**config.mk**
```make
export PLATFORM = asap7
export DESIGN_NAME = joy_answer_encoder
export DESIGN_NICKNAME = d
export VERILOG_FILES = /design/src/rtl/joy_pkg.sv /design/src/rtl/joy_answer_encoder_debounce.sv /design/src/rtl/joy_answer_encoder.sv
export SDC_FILE = /design/constraint.sdc
export NUM_CORES = 1
export LEC_CHECK = 0
export BUFFER_PORTS_ARGS = -buffer_cell BUFx2_ASAP7_75t_R
export CORE_MARGIN = 1
export CORE_UTILIZATION = 35
export CORNER = BC
export CTS_CLUSTER_SIZE = 30
export DETAILED_ROUTE_END_ITERATION = 6
export HOLD_SLACK_MARGIN = 12.0
export PLACE_DENSITY = 0.63
export RECOVER_POWER = 25
export SLEW_MARGIN = 30
export SYNTH_ARGS = -nofsm -noshare
export SYNTH_HDL_FRONTEND = slang
export SYNTH_SLANG_ARGS = --single-unit
```
**constraint.sdc**
```tcl
# times in ps, capacitances in fF
create_clock -name clk -period 670 [get_ports clk]
set_input_delay 33.5 -clock clk [delete_from_list [all_inputs] [get_ports clk]]
set_output_delay 33.5 -clock clk [all_outputs]
set_load 3 [all_outputs]
```
**src/rtl/joy_pkg.sv**
```systemverilog
// Shared definitions for the joystick answer encoder:
// vector width, FSM states, vector classes and encoding helpers.
package joy_pkg;

    localparam int JOY_W = 9;

    typedef enum logic [1:0] {
        IDLE,
        HOLD,
        WAIT_REL
    } state_t;

    typedef enum logic [1:0] {
        CLS_REL,
        CLS_SINGLE,
        CLS_MULTI
    } cls_t;

    function automatic logic [3:0] onehot_to_value(
        input logic [JOY_W-1:0] oh
    );
        logic [3:0] v;
        v = '0;
        for (int i = 0; i < JOY_W; i++) begin
            if (oh[i]) v = 4'(i + 1);
        end
        return v;
    endfunction

    // Clearing the lowest set bit leaves something only if two or more were set.
    function automatic cls_t classify(
        input logic [JOY_W-1:0] vec
    );
        cls_t c;
        if (vec == '0)
            c = CLS_REL;
        else if ((vec & (vec - JOY_W'(1))) != '0)
            c = CLS_MULTI;
        else
            c = CLS_SINGLE;
        return c;
    endfunction

endpackage

```
**src/rtl/joy_answer_encoder_debounce.sv**
```systemverilog
// Per-player two-flop synchronizer, hold counter and stable vector register.
// Also flags the cycle after the stable vector turns multi-hot.
module joy_debounce
    import joy_pkg::*;
#(
    parameter int DEBOUNCE_CYCLES = 4
) (
    input  logic             clk,
    input  logic             rst_n,
    input  logic [JOY_W-1:0] raw,
    output logic [JOY_W-1:0] stable,
    output logic             multi_rise
);

    localparam logic [3:0] CNT_LAST = 4'(DEBOUNCE_CYCLES - 1);
    localparam logic [3:0] CNT_DONE = 4'(DEBOUNCE_CYCLES);

    logic [JOY_W-1:0] sync1;
    logic [JOY_W-1:0] sync2;
    logic [3:0]       cnt;
    logic             load;
    logic             enter_multi;

    // sync1 differing from sync2 means sync2 changes on this edge.
    assign load = (sync1 == sync2) && (cnt == CNT_LAST);

    assign enter_multi = load
                      && (classify(sync2) == CLS_MULTI)
                      && (classify(stable) != CLS_MULTI);

    always_ff @(posedge clk or negedge rst_n) begin
        if (!rst_n) begin
            sync1      <= '0;
            sync2      <= '0;
            cnt        <= '0;
            stable     <= '0;
            multi_rise <= 1'b0;
        end else begin
            sync1      <= raw;
            sync2      <= sync1;
            if (sync1 != sync2)
                cnt <= '0;
            else if (cnt != CNT_DONE)
                cnt <= cnt + 4'd1;
            if (load)
                stable <= sync2;
            multi_rise <= enter_multi;
        end
    end

endmodule

```
**src/rtl/joy_answer_encoder.sv**
```systemverilog
// Two-player joystick answer encoder: debounces both sticks, arbitrates
// single-key presses and presents one answer at a time over valid/ready.
module joy_answer_encoder
    import joy_pkg::*;
#(
    parameter int DEBOUNCE_CYCLES = 4
) (
    input  logic             clk,
    input  logic             rst_n,
    input  logic [JOY_W-1:0] joy_left_raw,
    input  logic [JOY_W-1:0] joy_right_raw,
    input  logic             ans_ready,
    output logic             ans_valid,
    output logic             ans_player,
    output logic [JOY_W-1:0] ans_onehot,
    output logic [3:0]       ans_value,
    output logic             err_multi
);

    logic [JOY_W-1:0] left_stable;
    logic [JOY_W-1:0] right_stable;
    logic             left_rise;
    logic             right_rise;

    joy_debounce #(
        .DEBOUNCE_CYCLES(DEBOUNCE_CYCLES)
    ) u_left (
        .clk        (clk),
        .rst_n      (rst_n),
        .raw        (joy_left_raw),
        .stable     (left_stable),
        .multi_rise (left_rise)
    );

    joy_debounce #(
        .DEBOUNCE_CYCLES(DEBOUNCE_CYCLES)
    ) u_right (
        .clk        (clk),
        .rst_n      (rst_n),
        .raw        (joy_right_raw),
        .stable     (right_stable),
        .multi_rise (right_rise)
    );

    state_t           state;
    state_t           state_nx;
    logic             prio;
    logic             prio_nx;
    logic             player_nx;
    logic [JOY_W-1:0] onehot_nx;
    logic             grant_right;
    logic             left_single;
    logic             right_single;
    logic             both_rel;

    assign left_single  = classify(left_stable) == CLS_SINGLE;
    assign right_single = classify(right_stable) == CLS_SINGLE;
    assign both_rel     = (left_stable == '0) && (right_stable == '0);

    // prio = 1 hands a tie to the right player.
    always_comb begin
        state_nx    = state;
        prio_nx     = prio;
        player_nx   = ans_player;
        onehot_nx   = ans_onehot;
        grant_right = 1'b0;
        unique case (state)
            IDLE: begin
                if (left_single || right_single) begin
                    grant_right = right_single && (!left_single || prio);
                    player_nx   = grant_right;
                    onehot_nx   = grant_right ? right_stable : left_stable;
                    state_nx    = HOLD;
                end
            end
            HOLD: begin
                if (ans_ready) begin
                    prio_nx   = ~ans_player;
                    onehot_nx = '0;
                    state_nx  = WAIT_REL;
                end
            end
            WAIT_REL: begin
                if (both_rel)
                    state_nx = IDLE;
            end
            default: state_nx = IDLE;
        endcase
    end

    always_ff @(posedge clk or negedge rst_n) begin
        if (!rst_n) begin
            state      <= IDLE;
            prio       <= 1'b0;
            ans_player <= 1'b0;
            ans_onehot <= '0;
            ans_value  <= '0;
        end else begin
            state      <= state_nx;
            prio       <= prio_nx;
            ans_player <= player_nx;
            ans_onehot <= onehot_nx;
            ans_value  <= onehot_to_value(onehot_nx);
        end
    end

    assign ans_valid = (state == HOLD);
    assign err_multi = left_rise | right_rise;

endmodule
```
# Yosys cells after proc, flatten, opt, wreduce, memory -nomap -nowiden
# Index checks and enable logic that the tools add are counted.
dict set report word_totals {
  elab_cells 100
  reg_bits 81
  memories 0
  input_bits 21
  latchBits 0
  out_inout_bits 16
  rom_bits 0
  mem_bits_rw 0
}
dict set report classes {
  div_mod_pow 0
  n_reduce_logical 25
  shifts 0
  n_mul 0
  magnitude_cmp 0
  n_eq_ne 19
  mux 29
  n_addsub 6
  bitwise 6
}
# op n
set ops {}
lappend ops {{$mux 4} 12}
lappend ops {{$and 9x9->9} 4}
lappend ops {{$logic_not 9->1} 4}
lappend ops {{$reduce_bool 9->1} 4}
lappend ops {{$sub 9x1->9 const B} 4}
lappend ops {{$mux 9} 3}
lappend ops {{$mux 2} 11}
lappend ops {{$eq 9x9->1} 2}
lappend ops {{$ne 9x9->1} 2}
lappend ops {{$pmux 9 s2} 1}
lappend ops {{$ne 2x2->1 const B} 5}
lappend ops {{$add 4x1->4 const B} 2}
lappend ops {{$eq 4x2->1 const B} 2}
lappend ops {{$logic_and 1x1->1} 8}
lappend ops {{$ne 4x3->1 const B} 2}
lappend ops {{$eq 2x1->1 const B} 3}
lappend ops {{$eq 2x2->1 const B} 3}
lappend ops {{$pmux 2 s3} 1}
lappend ops {{$reduce_and 2->1} 2}
lappend ops {{$reduce_bool 2->1} 2}
lappend ops {{$reduce_and 3->1} 1}
lappend ops {{$logic_not 2->1} 1}
lappend ops {{$logic_or 1x1->1} 2}
lappend ops {{$logic_not 1->1} 1}
lappend ops {{3 further kinds} 3}

# Longest topological paths before layout
# Gate-level depths: netlist of the first run.
dict set report logic_depth {
  ltp_word 21
  ltp_mapped 11
  mapped_depth_nobuf 9
}

# By module
# From an unflattened synthesis of the first run, not the netlist that was laid out.
dict set report unflattened {
  hier_cells 400
  hier_area_um2 60.376
}
# mod cells_per_inst area_per_inst_um2 n_inst seq_area_each_um2
set modules_own_cells {}
lappend modules_own_cells {{joy_debounce at u_left} 130 21.753 1 12.131}
lappend modules_own_cells {{joy_debounce at u_right} 123 20.806 1 12.131}
lappend modules_own_cells {joy_answer_encoder 147 17.817 1 6.444}

# Worst setup path after synthesis of the first run
# OpenSTA, ideal clock, no wires.
dict set report synth_timing {
  path_kind {reg-to-reg}
  start {register u_left.stable[4]}
  end {register ans_value[0]}
  stages_incl_launch_ff 10
  n_path_buf 0
  slack_ps 382.3
  synth_period_minus_slack_ps 287.7
  setup_time_ps 14.8
  t_arrival_ps 272.9
  cell_sequence {DFFASRHQNx1 > AND4x2 > AO21x1 > AO21x2 > AOI211x1 > NOR2x2 > OA21x2 > OA21x2 > AND4x1 > AO221x2}
}
dict set report synth_via {
  elab_chain_cells 21
  word_cells_on_any_way 23
  cone_classes {1 x add/sub; 1 x eq/ne; 14 x mux; 1 x bitwise; 6 x reduce/logical}
}
# item line_no
set synth_rtl {}
lappend synth_rtl {{start: declaration} joy_answer_encoder_debounce.sv:11} ;# output logic [JOY_W-1:0] stable,
lappend synth_rtl {{start signal: assignment} joy_answer_encoder_debounce.sv:46} ;# stable <= sync2;
lappend synth_rtl {{$sub 9x1->9} joy_pkg.sv:37} ;# else if ((vec & (vec - JOY_W'(1))) != '0)
lappend synth_rtl {{$and 9x9->9} joy_pkg.sv:37}
lappend synth_rtl {{$reduce_bool 9->1} joy_pkg.sv:37}
lappend synth_rtl {{$mux 2} joy_pkg.sv:37}
lappend synth_rtl {{$mux 2} joy_pkg.sv:35} ;# if (vec == '0)
lappend synth_rtl {{$eq 2x1->1} joy_answer_encoder.sv:56} ;# assign left_single = classify(left_stable) == CLS_SINGLE;
lappend synth_rtl {{$logic_not 1->1} joy_answer_encoder.sv:70} ;# grant_right = right_single && (!left_single || prio);
lappend synth_rtl {{$logic_or 1x1->1} joy_answer_encoder.sv:70}
lappend synth_rtl {{$logic_and 1x1->1} joy_answer_encoder.sv:70}
lappend synth_rtl {{$mux 9} joy_answer_encoder.sv:72} ;# onehot_nx = grant_right ? right_stable : left_stable;
lappend synth_rtl {{$mux 9 *} joy_answer_encoder.sv:69} ;# if (left_single || right_single) begin
lappend synth_rtl {{$pmux 9 s2 *} joy_answer_encoder.sv:67} ;# unique case (state)
lappend synth_rtl {{$mux 1} joy_pkg.sv:25} ;# if (oh[i]) v = 4'(i + 1);
lappend synth_rtl {{$mux 4 (7 in a row)} joy_pkg.sv:25}
lappend synth_rtl {{$mux 4 *} joy_pkg.sv:25}
lappend synth_rtl {{end signal: assignment} joy_answer_encoder.sv:103} ;# ans_value <= onehot_to_value(onehot_nx);
lappend synth_rtl {{end: declaration} joy_answer_encoder.sv:16} ;# output logic [3:0] ans_value,
# Mark *: on every way between the ends. The rest lies on a longest branch, timed or not.
# A chain may end at the register's enable or synchronous reset.

# Worst setup path in the final report of the first run
dict set report layout_timing {
  start {register u_right.stable[3]}
  end {register ans_value[0]}
}
dict set report layout_via {
  elab_chain_cells 19
  word_cells_on_any_way 21
  cone_classes {1 x add/sub; 1 x eq/ne; 14 x mux; 1 x bitwise; 4 x reduce/logical}
}
# item line_no
set layout_rtl {}
lappend layout_rtl {{start: declaration} joy_answer_encoder_debounce.sv:11}
lappend layout_rtl {{start signal: assignment} joy_answer_encoder_debounce.sv:46}
lappend layout_rtl {{$sub 9x1->9} joy_pkg.sv:37}
lappend layout_rtl {{$and 9x9->9} joy_pkg.sv:37}
lappend layout_rtl {{$reduce_bool 9->1} joy_pkg.sv:37}
lappend layout_rtl {{$mux 2} joy_pkg.sv:37}
lappend layout_rtl {{$mux 2} joy_pkg.sv:35}
lappend layout_rtl {{$eq 2x1->1} joy_answer_encoder.sv:57} ;# assign right_single = classify(right_stable) == CLS_SINGLE;
lappend layout_rtl {{$logic_and 1x1->1} joy_answer_encoder.sv:70}
lappend layout_rtl {{$mux 9} joy_answer_encoder.sv:72}
lappend layout_rtl {{$mux 9 *} joy_answer_encoder.sv:69}
lappend layout_rtl {{$pmux 9 s2 *} joy_answer_encoder.sv:67}
lappend layout_rtl {{$mux 1} joy_pkg.sv:25}
lappend layout_rtl {{$mux 4 (7 in a row)} joy_pkg.sv:25}
lappend layout_rtl {{$mux 4 *} joy_pkg.sv:25}
# Marks and branches as above.

==> flow_summary.ini, run 1 <==
[status]
status = finished clean

[timing]
setup_violations = 0
finalSetupTns_ps = 0
rsz0062_at_grt = false
max-slew-margin-rel = 0.569
hold_violations = 0
worstMarginPinSlew_ps = 138
worst_slack_ps = 343
finalHoldWorstSlack_ps = 17.1
fin_skew_ps = 3.30
slew_violations = 0
timing.final.crit_share = 0.488
fmax_mhz = 3060
fin_crit_ps = 327

[power]
powerDensity_nw_per_um2 = 3860
p_comb_frac = 0.105
p_seq_frac = 0.479
cell_internal_pwr_mw = 0.191
vdd.ir_drop.worst_mv = 1.07
switching_share = 0.314
p_sw_mw = 0.0874
p_leak_nw = 36.2
clockPowerShare = 0.416

[synthesis]
async_flop_share = 1.00
synthTopCellsByArea = DFFASRHQNx1 53%, AND3x1 6.4%, XNOR2x2 5.3%
synth_area_leader_cell = DFFASRHQNx1
avgSynthCellArea_um2 = 0.162
netlist_top_cells_count = 81 x DFFASRHQNx1, 50 x INVx1, 42 x AND3x1
yosysWarnings = 1
synth_comb_area_leader = compound AO/OA/AOI/OAI gates
synthSimpleGateAreaFrac = 0.160
yosysUniqueCellTypes = 36
synth_area_um2 = 57.4
yosys.area_share.xor_xnor = 0.0615
synth_ff_type = DFFASRHQNx1
ys_ff_latch = 81
synthAdderAreaFrac = 0.0137
synth_compound_area_frac = 0.178
synth-seq-area-share = 0.535
synth.most_common_cell = DFFASRHQNx1
synthCells = 355
synth_top_area_frac = 0.535

[setup_path]
worst_path_most_repeated_cell = AO22x1
cp.required_ps = 707
rr_worst_depth = 9
cp.arrival_ps = 364
crit_path_max_incr_delay_ps = 56
startpoint_type = flip-flop
critPathSlowestCell = DFFASRHQNx1
end_kind = flip-flop
crit_fanout = 16
cp_cell_sequence = AND4x2, OA21x2, AO22x1, OAI21x1, AO21x1, AO22x1, AOI21x1, OR2x2, AO221x2
path_class = flip-flop to flip-flop

[cells_and_area]
fin_nets = 554
fillers = 829
n_antenna_cell = 0
multi_input_area_um2 = 23.7
postLayoutCoreUtil = 0.446
finalNonFillerCells = 632
area_growth_pct = 25.6
drive_above_1_share = 0.342
final-seq-area_um2 = 30.7

[route]
drc_errors = 0
wl_m2_um = 358
final_antenna_net_count = 0
routed_via_density = 5.93
drtPass1Iterations = 4
wl_m4_um = 69
wl_um = 921
drt_iter0_markers = 91
m3_length_um = 466
routed-via-count = 3749
wire_per_inst_um = 1.46

[hold_path]
hold_path_depth = 4
worstHoldPathType = primary input to flip-flop

[clocking]
cts_root_buffer = BUFx4
clk_latency_ps = 48
htreeDepth = 3
cts_made_buffers = 9
clock_path_buffers = 2
clk_pin_slew_worst_paths_ps = 20
cts_tree = built
cts.sinks = 81

[place]
gp_congestion = 0.542
dp_slack_ps = 345
dp_hpwl_um = 664
place_inst = 555
place.port_buffers = 36

[floorplan]
start_util = 0.355
die_w_um = 14.8
fp-row-count = 47
io_pins = 37
die-area_um2 = 219
core_um2 = 162
die_h_um = 14.8

[global_routing]
overflow = 0
grt_pass1_vias = 3556
grt_usage = 0.0559
grt_pass1_wl_um = 1570
grt_max_degree = 82

[flow_run]
cap_viol_max_count = 0
[final timing paths]
kind | start | end | slack [ps]
worst min-delay path | joy_right_raw[3] | u_right.sync1[3]$_DFF_PN0_ | 17
worst max-delay path | u_right.stable[3]$_DFFE_PN0P_ | ans_value[0]$_DFF_PN0_ | 343
worst max register to register | u_right.stable[3]$_DFFE_PN0P_ | ans_value[0]$_DFF_PN0_ | 343
max in group asynchronous | rst_n | u_right.sync1[2]$_DFF_PN0_ | 525
min in group asynchronous | rst_n | u_left.stable[4]$_DFFE_PN0P_ | 21
worst min register to register | u_left.sync1[4]$_DFF_PN0_ | u_left.sync2[4]$_DFF_PN0_ | 35
[layout by cell type, fill, tap and decap left out, types with 2 or more instances in the layout]
master	count
AND4x1	9
BUFx2	96
AO21x1	16
NOR2x1	7
AO22x1	6
NAND2x1	9
AOI21x1	22
TIEHIx1	81
AND4x2	2
INVx4	2
AND3x1	42
INVx5	3
INVx1	50
AOI211x1	2
OA211x2	7
XOR2x2	3
DFFASRHQNx1	81
OAI21x1	9
AOI221x1	2
MAJx2	6
AO211x2	3
AND2x2	9
BUFx4	9
OA21x2	13
OR3x1	13
XNOR2x2	19
OR2x2	3
[flip-flops by register name (all words and copies together) (netlist names), 2 cells and up]
register        cells
u_right.sync2       9
u_left.cnt          4
u_left.sync2        9
u_left.stable       9
u_left.sync1        9
u_right.cnt         4
ans_value           4
u_right.sync1       9
u_right.stable      9
ans_onehot          9
state               2
[critical path: cells and delay by family (launching register included)]
kind             cells  cell delay (ps)
flip-flops           1               56
AND/OR/NAND/NOR      2               53
AO/OA/AOI/OAI        7              203
[kinds of logic (layout without fill, tap and decap cells)]
kind of cell / Yosys count / in the layout
adders and majority gates: 6 / 6
xor gates and xnor gates: 22 / 22
other: 1 / 81
and+or+nand+nor: 99 / 99
buffers and inverters: 60 / 163
AOI/OAI and AO/OA: 86 / 86
DFF: 81 / 81
[layer usage]
metal	share of wire	GRT usage	vias up
M7	0	0	-
M6	0	0	0
M5	0.029	0.0216	0
M4	0.075	0.0187	26
M3	0.51	0.112	143
M2	0.39	0.121	2095
M1	-	-	1485
[per-stage QoR]
stage / power, mW / instance area, um2
2_1_floorplan: 0.151 / 60.9
3_3_place_gp: 0.158 / 65.5
3_5_place_dp: 0.158 / 65.5
4_1_cts: 0.279 / 71.4
5_1_grt: 0.288 / 72.1
6_report: 0.278 / 72.1
[cell type report]
cell class                 instances  share of cell area
timing repair buffer              97               0.102
multi-input combinational        213               0.329
tap                               94              0.0380
tie                               81              0.0491
clock inverter                     6              0.0111
clock buffer                      10              0.0152
inverter                          50              0.0303
sequential                        81               0.426
[power groups by stage]
stage / combinational, mW / clock [mW] / sequential, mW
after detailed placement: 0.0209 / 0 / 0.137
after global routing: 0.0310 / 0.124 / 0.133
after floorplan: 0.0143 / 0 / 0.136
after global placement: 0.0206 / 0 / 0.137
after CTS: 0.0278 / 0.118 / 0.133
final: 0.0293 / 0.116 / 0.133
[what timing repair did]
item,in CTS,in global routing
setup buffers,0,0
hold buffers,55,4
endpoints found under the hold margin,19,41
resized for setup,0,0
(Power assumes the default switching activity.)
==> inputs of run 2 (changes only) <==
--- a/config.mk
+++ b/config.mk
@@ -5,6 +5,7 @@
 export SDC_FILE = /design/constraint.sdc
 export NUM_CORES = 1
 export LEC_CHECK = 0
+export ABC_AREA = 1
 export BUFFER_PORTS_ARGS = -buffer_cell BUFx2_ASAP7_75t_R
 export CORE_MARGIN = 1
 export CORE_UTILIZATION = 35
@@ -12,7 +13,7 @@
 export CTS_CLUSTER_SIZE = 30
 export DETAILED_ROUTE_END_ITERATION = 6
 export HOLD_SLACK_MARGIN = 12.0
-export PLACE_DENSITY = 0.63
+export PLACE_DENSITY = 0.64
 export RECOVER_POWER = 25
 export SLEW_MARGIN = 30
 export SYNTH_ARGS = -nofsm -noshare
==> constraint.sdc (replaced) <==
# times in ps, capacitances in fF
create_clock -name clk -period 290 [get_ports clk]
set_input_delay 14.5 -clock clk [delete_from_list [all_inputs] [get_ports clk]]
set_output_delay 14.5 -clock clk [all_outputs]
set_load 3 [all_outputs]
==> run 2 against run 1 <==
  * Count of clock-buffer cells in the layout increased by 1
  * Synthesized area rose by 7.2%
  * Setup slack worse by 330 ps
  * Via count grew 11%
  * First-iteration DRC count down 24%
  * Non-clock buffer count grew 68
  * Worst hold slack better by 2.5 ps
  * Global-route usage is 0.25 points higher
  * Largest cell class unchanged
  * Synthesized cell count increased by 16%
==> flow_summary.ini, run 2 <==
[timing]
hold_violations = 0
rsz0062_at_grt = true
worstMarginPinSlew_ps = 134
setup_violations = 0
max-slew-margin-rel = 0.580
slew_violations = 0
fin_crit_ps = 282
fmax_mhz = 3540
worst_slack_ps = 7.79
timing.final.crit_share = 0.973
finalSetupTns_ps = 0
fin_skew_ps = 3.22
finalHoldWorstSlack_ps = 19.6

[floorplan]
die_h_um = 15.3
core_um2 = 171
fp-row-count = 48
die-area_um2 = 233
io_pins = 37
start_util = 0.359
die_w_um = 15.3

[route]
drtPass1Iterations = 3
drt_iter0_markers = 69
wire_per_inst_um = 1.36
routed-via-count = 4146
routed_via_density = 5.46
final_antenna_net_count = 0
wl_um = 1030
drc_errors = 0

[place]
dp_slack_ps = 11.8
dp_hpwl_um = 747
place.port_buffers = 36
placed_cell_area_um2 = 71.2
gp_congestion = 0.542

[setup_path]
rr_worst_depth = 15
r2r_slack_ps = 8
cp-endpoint = ans_value[0]$_DFF_PN0_
rr_startpoint = u_right.stable[3]$_DFFE_PN0P_
startpoint_type = flip-flop
end_kind = flip-flop
path_class = flip-flop to flip-flop
crit_fanout = 8
cp.arrival_ps = 317
crit_start = u_right.stable[3]$_DFFE_PN0P_
r2r-end = ans_value[0]$_DFF_PN0_
cp.required_ps = 325

[synthesis]
netlist_top_cells_count = 81 x DFFASRHQNx1, 73 x INVx1, 51 x NOR2x1
synth.most_common_cell = DFFASRHQNx1
synth_area_um2 = 61.6
yosysUniqueCellTypes = 34
synthSimpleGateAreaFrac = 0.269
yosysWarnings = 1
ys_ff_latch = 81
synth_ff_type = DFFASRHQNx1
synth_comb_area_leader = simple AND/OR/NAND/NOR gates
synth-seq-area-share = 0.499
yosys.area_share.xor_xnor = 0.0260
synthAdderAreaFrac = 0.00426
synth_area_leader_cell = DFFASRHQNx1
synth_top_area_frac = 0.499
synthCells = 413
synthTopCellsByArea = DFFASRHQNx1 50%, NOR2x1 7.2%, INVx1 5.2%
avgSynthCellArea_um2 = 0.149
synth_compound_area_frac = 0.131
async_flop_share = 1.00

[clocking]
clock_path_buffers = 2
cts_made_buffers = 9
cts_root_buffer = BUFx4
cts.sinks = 81
clk_latency_ps = 48
htreeDepth = 3
cts_tree = built
clk_pin_slew_worst_paths_ps = 19

[cells_and_area]
final_cell_mix = 136 x BUFx2, 81 x DFFASRHQNx1, 81 x TIEHIx1
design_area_um2 = 81.4
n_antenna_cell = 0
area_growth_pct = 32.2
final-seq-area_um2 = 30.7
fin_nets = 679
multi_input_area_um2 = 26.7
final_common_cell = BUFx2
fillers = 868
drive_above_1_share = 0.357

[status]
status = finished clean

[hold_path]
worstHoldPathType = primary input to flip-flop

[global_routing]
grt_pass1_vias = 4083
overflow = 0
grt_usage = 0.0584
grt_pass1_wl_um = 1770
grt_max_degree = 42

[power]
p_leak_nw = 42.5
total_power_mw = 0.659
powerDensity_nw_per_um2 = 8090
vdd.ir_drop.worst_mv = 3.53

[flow_run]
cap_viol_max_count = 0
run 2: cell count changes in the layout (fill, tap and decap cells not counted), moves of 17 or more:
| cell | before | now |
|---|---|---|
| XNOR2x2 | 19 | 2 |
| BUFx2 | 96 | 136 |
| INVx1 | 50 | 73 |
| AND3x1 | 42 | 23 |
| NOR2x1 | 7 | 50 |
| NAND2x1 | 9 | 32 |
| BUFx3 | 0 | 27 |
run 2: per-layer routing:
layer  vias to the layer above  track usage  routed length, um
M7                           -            0                  0
M6                           0            0                  0
M5                           0       0.0188                 31
M4                          29       0.0198                 62
M3                         129        0.124                538
M2                        2274        0.122                398
M1                        1714            -                  -
run 2: repair_timing:
action	in CTS	in global routing
hold buffers	98	0
setup buffers	0	13
endpoints found under the hold margin	61	0
gates resized for setup	0	2
endpoints found under the setup margin	0	3
run 2: worst min-delay path by stage:
stage / from / end / slack (ps) / depth (start not counted)
2_1_floorplan: rst_n / ans_onehot[0]$_DFF_PN0_ / -2 / 0
3_3_place_gp: joy_right_raw[2] / u_right.sync1[2]$_DFF_PN0_ / 16 / 1
3_5_place_dp: joy_right_raw[2] / u_right.sync1[2]$_DFF_PN0_ / 16 / 1
4_1_cts: ans_ready / state[0]$_DFFE_PN0P_ / 18 / 6
5_1_grt: ans_ready / state[0]$_DFFE_PN0P_ / 18 / 6
6_report: ans_ready / state[0]$_DFFE_PN0P_ / 20 / 6
run 2: kinds of logic after synthesis:
logic type | count (synthesis)
AND/OR/NAND/NOR | 158
buffers and inverters | 87
flip-flops | 81
AO/OA/AOI/OAI | 74
XOR/XNOR | 10
adder cells (fa/ha/maj) | 2
other | 1
run 2: cell type report:
class / count / area share
tie: 81 / 0.0435
multi-input combinational: 244 / 0.327
clock inverter: 5 / 0.00537
inverter: 76 / 0.0415
timing repair buffer: 165 / 0.154
clock buffer: 11 / 0.0163
tap: 96 / 0.0344
sequential: 81 / 0.377
run 2: worst max-delay path: stages (launching register included):
cell and delay, ps:
DFFASRHQNx1 51, NAND2x2 19, BUFx3 16, NOR2x1 9, OAI21x1 11, NOR2x1 11, NAND2x1 11, NOR2x1 16
NAND3x2 18, AOI21x1 19, NOR2x2 21, AND2x2 20, NOR2x2 12, NAND2x1 12, NOR2x1 11, AOI21x1 8
run 2: through the flow:
step	cells	util
6_report	759	0.475
5_1_grt	759	0.475
3_5_place_dp	631	0.415
3_3_place_gp	631	0.415
2_1_floorplan	493	-
4_1_cts	745	0.467
run 2: where the power goes:
part | internal [mW] | total, mW | switching [mW]
sequential | 0.294 | 0.305 | 0.0108
clock | 0.124 | 0.277 | 0.153
combinational | 0.0406 | 0.0769 | 0.0362
==> inputs of run 3 (changes only) <==
--- a/config.mk
+++ b/config.mk
@@ -13,8 +13,8 @@
 export CTS_CLUSTER_SIZE = 30
 export DETAILED_ROUTE_END_ITERATION = 6
 export HOLD_SLACK_MARGIN = 12.0
-export PLACE_DENSITY = 0.64
 export RECOVER_POWER = 25
+export SETUP_SLACK_MARGIN = 40.0
 export SLEW_MARGIN = 30
 export SYNTH_ARGS = -nofsm -noshare
 export SYNTH_HDL_FRONTEND = slang
==> constraint.sdc (replaced) <==
# times in ps, capacitances in fF
create_clock -name clk -period 235 [get_ports clk]
set_input_delay 11.75 -clock clk [delete_from_list [all_inputs] [get_ports clk]]
set_output_delay 11.75 -clock clk [all_outputs]
set_load 3 [all_outputs]
==> run 3 against run 2 <==
  * The run now ends with negative setup slack unresolved
  * Sequential share of layout area is 3.3 points lower
  * Final area is 9.7% higher
  * Flip-flop and latch count stayed put
  * Power is 27% higher
  * Largest cell class unchanged
  * Core utilization is 4.6 points higher
  * Combinational power is 46% higher
  * Worst hold slack worse by 5.4 ps
  * Highest routed layer unchanged
  * Via count is 8.1% higher
==> flow_summary.ini, run 3 (synthesized netlist as in run 2, its figures left out) <==
[route]
m3_length_um = 601
wire_per_inst_um = 1.38
drc_errors = 0
wl_m2_um = 434
wl_um = 1130
drtPass1Iterations = 4
highest_layer = M5
drt_iter0_markers = 66
wl_m4_um = 61
routed_via_density = 5.45
final_antenna_net_count = 0
routed-via-count = 4483

[cells_and_area]
fillers = 872
final_common_cell = BUFx2
finalNonFillerCells = 822
postLayoutCoreUtil = 0.521
fin_nets = 744
area_growth_pct = 45.0
drive_above_1_share = 0.449
final_cell_mix = 136 x BUFx2, 85 x BUFx3, 81 x DFFASRHQNx1, 81 x TIEHIx1, 69 x INVx1
n_antenna_cell = 0

[timing]
fmax_mhz = 3680
hold_violations = 0
fin_crit_ps = 272
worstMarginPinSlew_ps = 108
timing.final.crit_share = 1.16
fin_skew_ps = 3.86
worst_slack_ps = -36.7
slew_violations = 0
setup_violations = 13
rsz0062_at_grt = true
max-slew-margin-rel = 0.662

[hold_path]
hold_start = ans_ready
hold_path_end = state[1]$_DFFE_PN0P_
worstHoldPathType = primary input to flip-flop
hold_path_depth = 5

[floorplan]
die_w_um = 15.3
core_um2 = 171
fp-row-count = 48
die_h_um = 15.3
start_util = 0.359
io_pins = 37
die-area_um2 = 233

[global_routing]
overflow = 0
grt_pass1_vias = 4463
grt_usage = 0.0651
grt_max_degree = 34
grt_pass1_wl_um = 1960

[setup_path]
end_kind = flip-flop
rr_startpoint = u_right.stable[1]$_DFFE_PN0P_
crit_fanout = 12
startpoint_type = flip-flop
cp.arrival_ps = 315
cp.required_ps = 278
path_class = flip-flop to flip-flop
r2r-end = ans_value[2]$_DFF_PN0_
rr_worst_depth = 14
r2r_slack_ps = -37

[power]
total_power_mw = 0.837
clockPowerShare = 0.420
cell_internal_pwr_mw = 0.599
powerDensity_nw_per_um2 = 9370
p_leak_nw = 52.1
switching_share = 0.284
vdd.ir_drop.worst_mv = 3.26
p_comb_frac = 0.133
p_seq_frac = 0.446
p_sw_mw = 0.238

[clocking]
cts.sinks = 81
clk_pin_slew_worst_paths_ps = 18
clk_latency_ps = 49
cts_tree = built
clock_path_buffers = 2
cts_made_buffers = 9
cts_root_buffer = BUFx4
htreeDepth = 3

[status]
violations = negative setup slack
status = complete, but fails checks

[place]
place.port_buffers = 36
dp_hpwl_um = 787
gp_congestion = 0.539
dp_slack_ps = -35.0
place_inst = 681

[flow_run]
cap_viol_max_count = 0
## run 3: timing repair
| item | in CTS | in global routing |
|---|---|---|
| pin swaps | 13 | 14 |
| setup endpoints to repair | 37 | 37 |
| endpoints found under the hold margin | 47 | 0 |
| gates cloned | 4 | 0 |
| gates resized for setup | 25 | 19 |
| setup buffers | 21 | 5 |
| hold buffers | 97 | 0 |
## run 3: metrics by stage
stage	TNS [ps]	hold WS, ps	cell area (um2)
finish	-286	14.2	89.3
global route	-431	12.2	89.3
CTS	-296	12.2	87.7
detailed placement	-261	12.9	76.0
global placement	-233	12.8	76.0
floorplan	-491	-5.15	65.8
## run 3: layer usage
layer | GRT usage | vias up
M7 | 0 | -
M1 | - | 1840
M3 | 0.137 | 126
M5 | 0.0236 | 0
M2 | 0.141 | 2488
M6 | 0 | 0
M4 | 0.0156 | 29
## run 3: area by class of cell
| cell class | instances | area (um2) | share of cell area |
|---|---|---|---|
| clock buffers | 13 | 1.63 | 0.0183 |
| clock inverters | 1 | 0.102 | 0.00114 |
| inverters | 76 | 3.44 | 0.0385 |
| multi-input cells | 244 | 28.4 | 0.318 |
| flip-flops and latches | 81 | 30.7 | 0.344 |
| well taps | 96 | 2.80 | 0.0313 |
| tie cells | 81 | 3.54 | 0.0397 |
| repair buffers | 230 | 18.7 | 0.209 |
## run 3: worst max-delay path, cell delays in order, from the launching register on
cell and delay [ps]:
DFFASRHQNx1 50, NAND2x2 20, NOR2x2 14, NAND3x2 16, NAND2x1 11, NAND2x1 14, NOR2x1 16, NAND3x2 15
AOI21x1 15, BUFx6f 22, NAND3x1 18, NAND2x2 12, NOR2x2 12, AND3x1 20, NOR2x1 8
## run 3: worst max-delay path by stage
stage                                        from                      to  depth (start not counted)
finish              u_right.stable[1]$_DFFE_PN0P_  ans_value[2]$_DFF_PN0_                         14
global route        u_right.stable[1]$_DFFE_PN0P_  ans_value[1]$_DFF_PN0_                         14
CTS                 u_right.stable[1]$_DFFE_PN0P_  ans_value[2]$_DFF_PN0_                         14
detailed placement  u_right.stable[2]$_DFFE_PN0P_  ans_value[0]$_DFF_PN0_                         14
global placement    u_right.stable[2]$_DFFE_PN0P_  ans_value[0]$_DFF_PN0_                         14
floorplan           u_right.stable[3]$_DFFE_PN0P_  ans_value[0]$_DFF_PN0_                         14
## run 3: power groups by stage
stage	clock (mW)	combinational [mW]	sequential (mW)
global route	0.371	0.118	0.374
floorplan	0	0.0411	0.384
detailed placement	0	0.0662	0.385
CTS	0.355	0.109	0.374
global placement	0	0.0656	0.385
finish	0.352	0.112	0.373
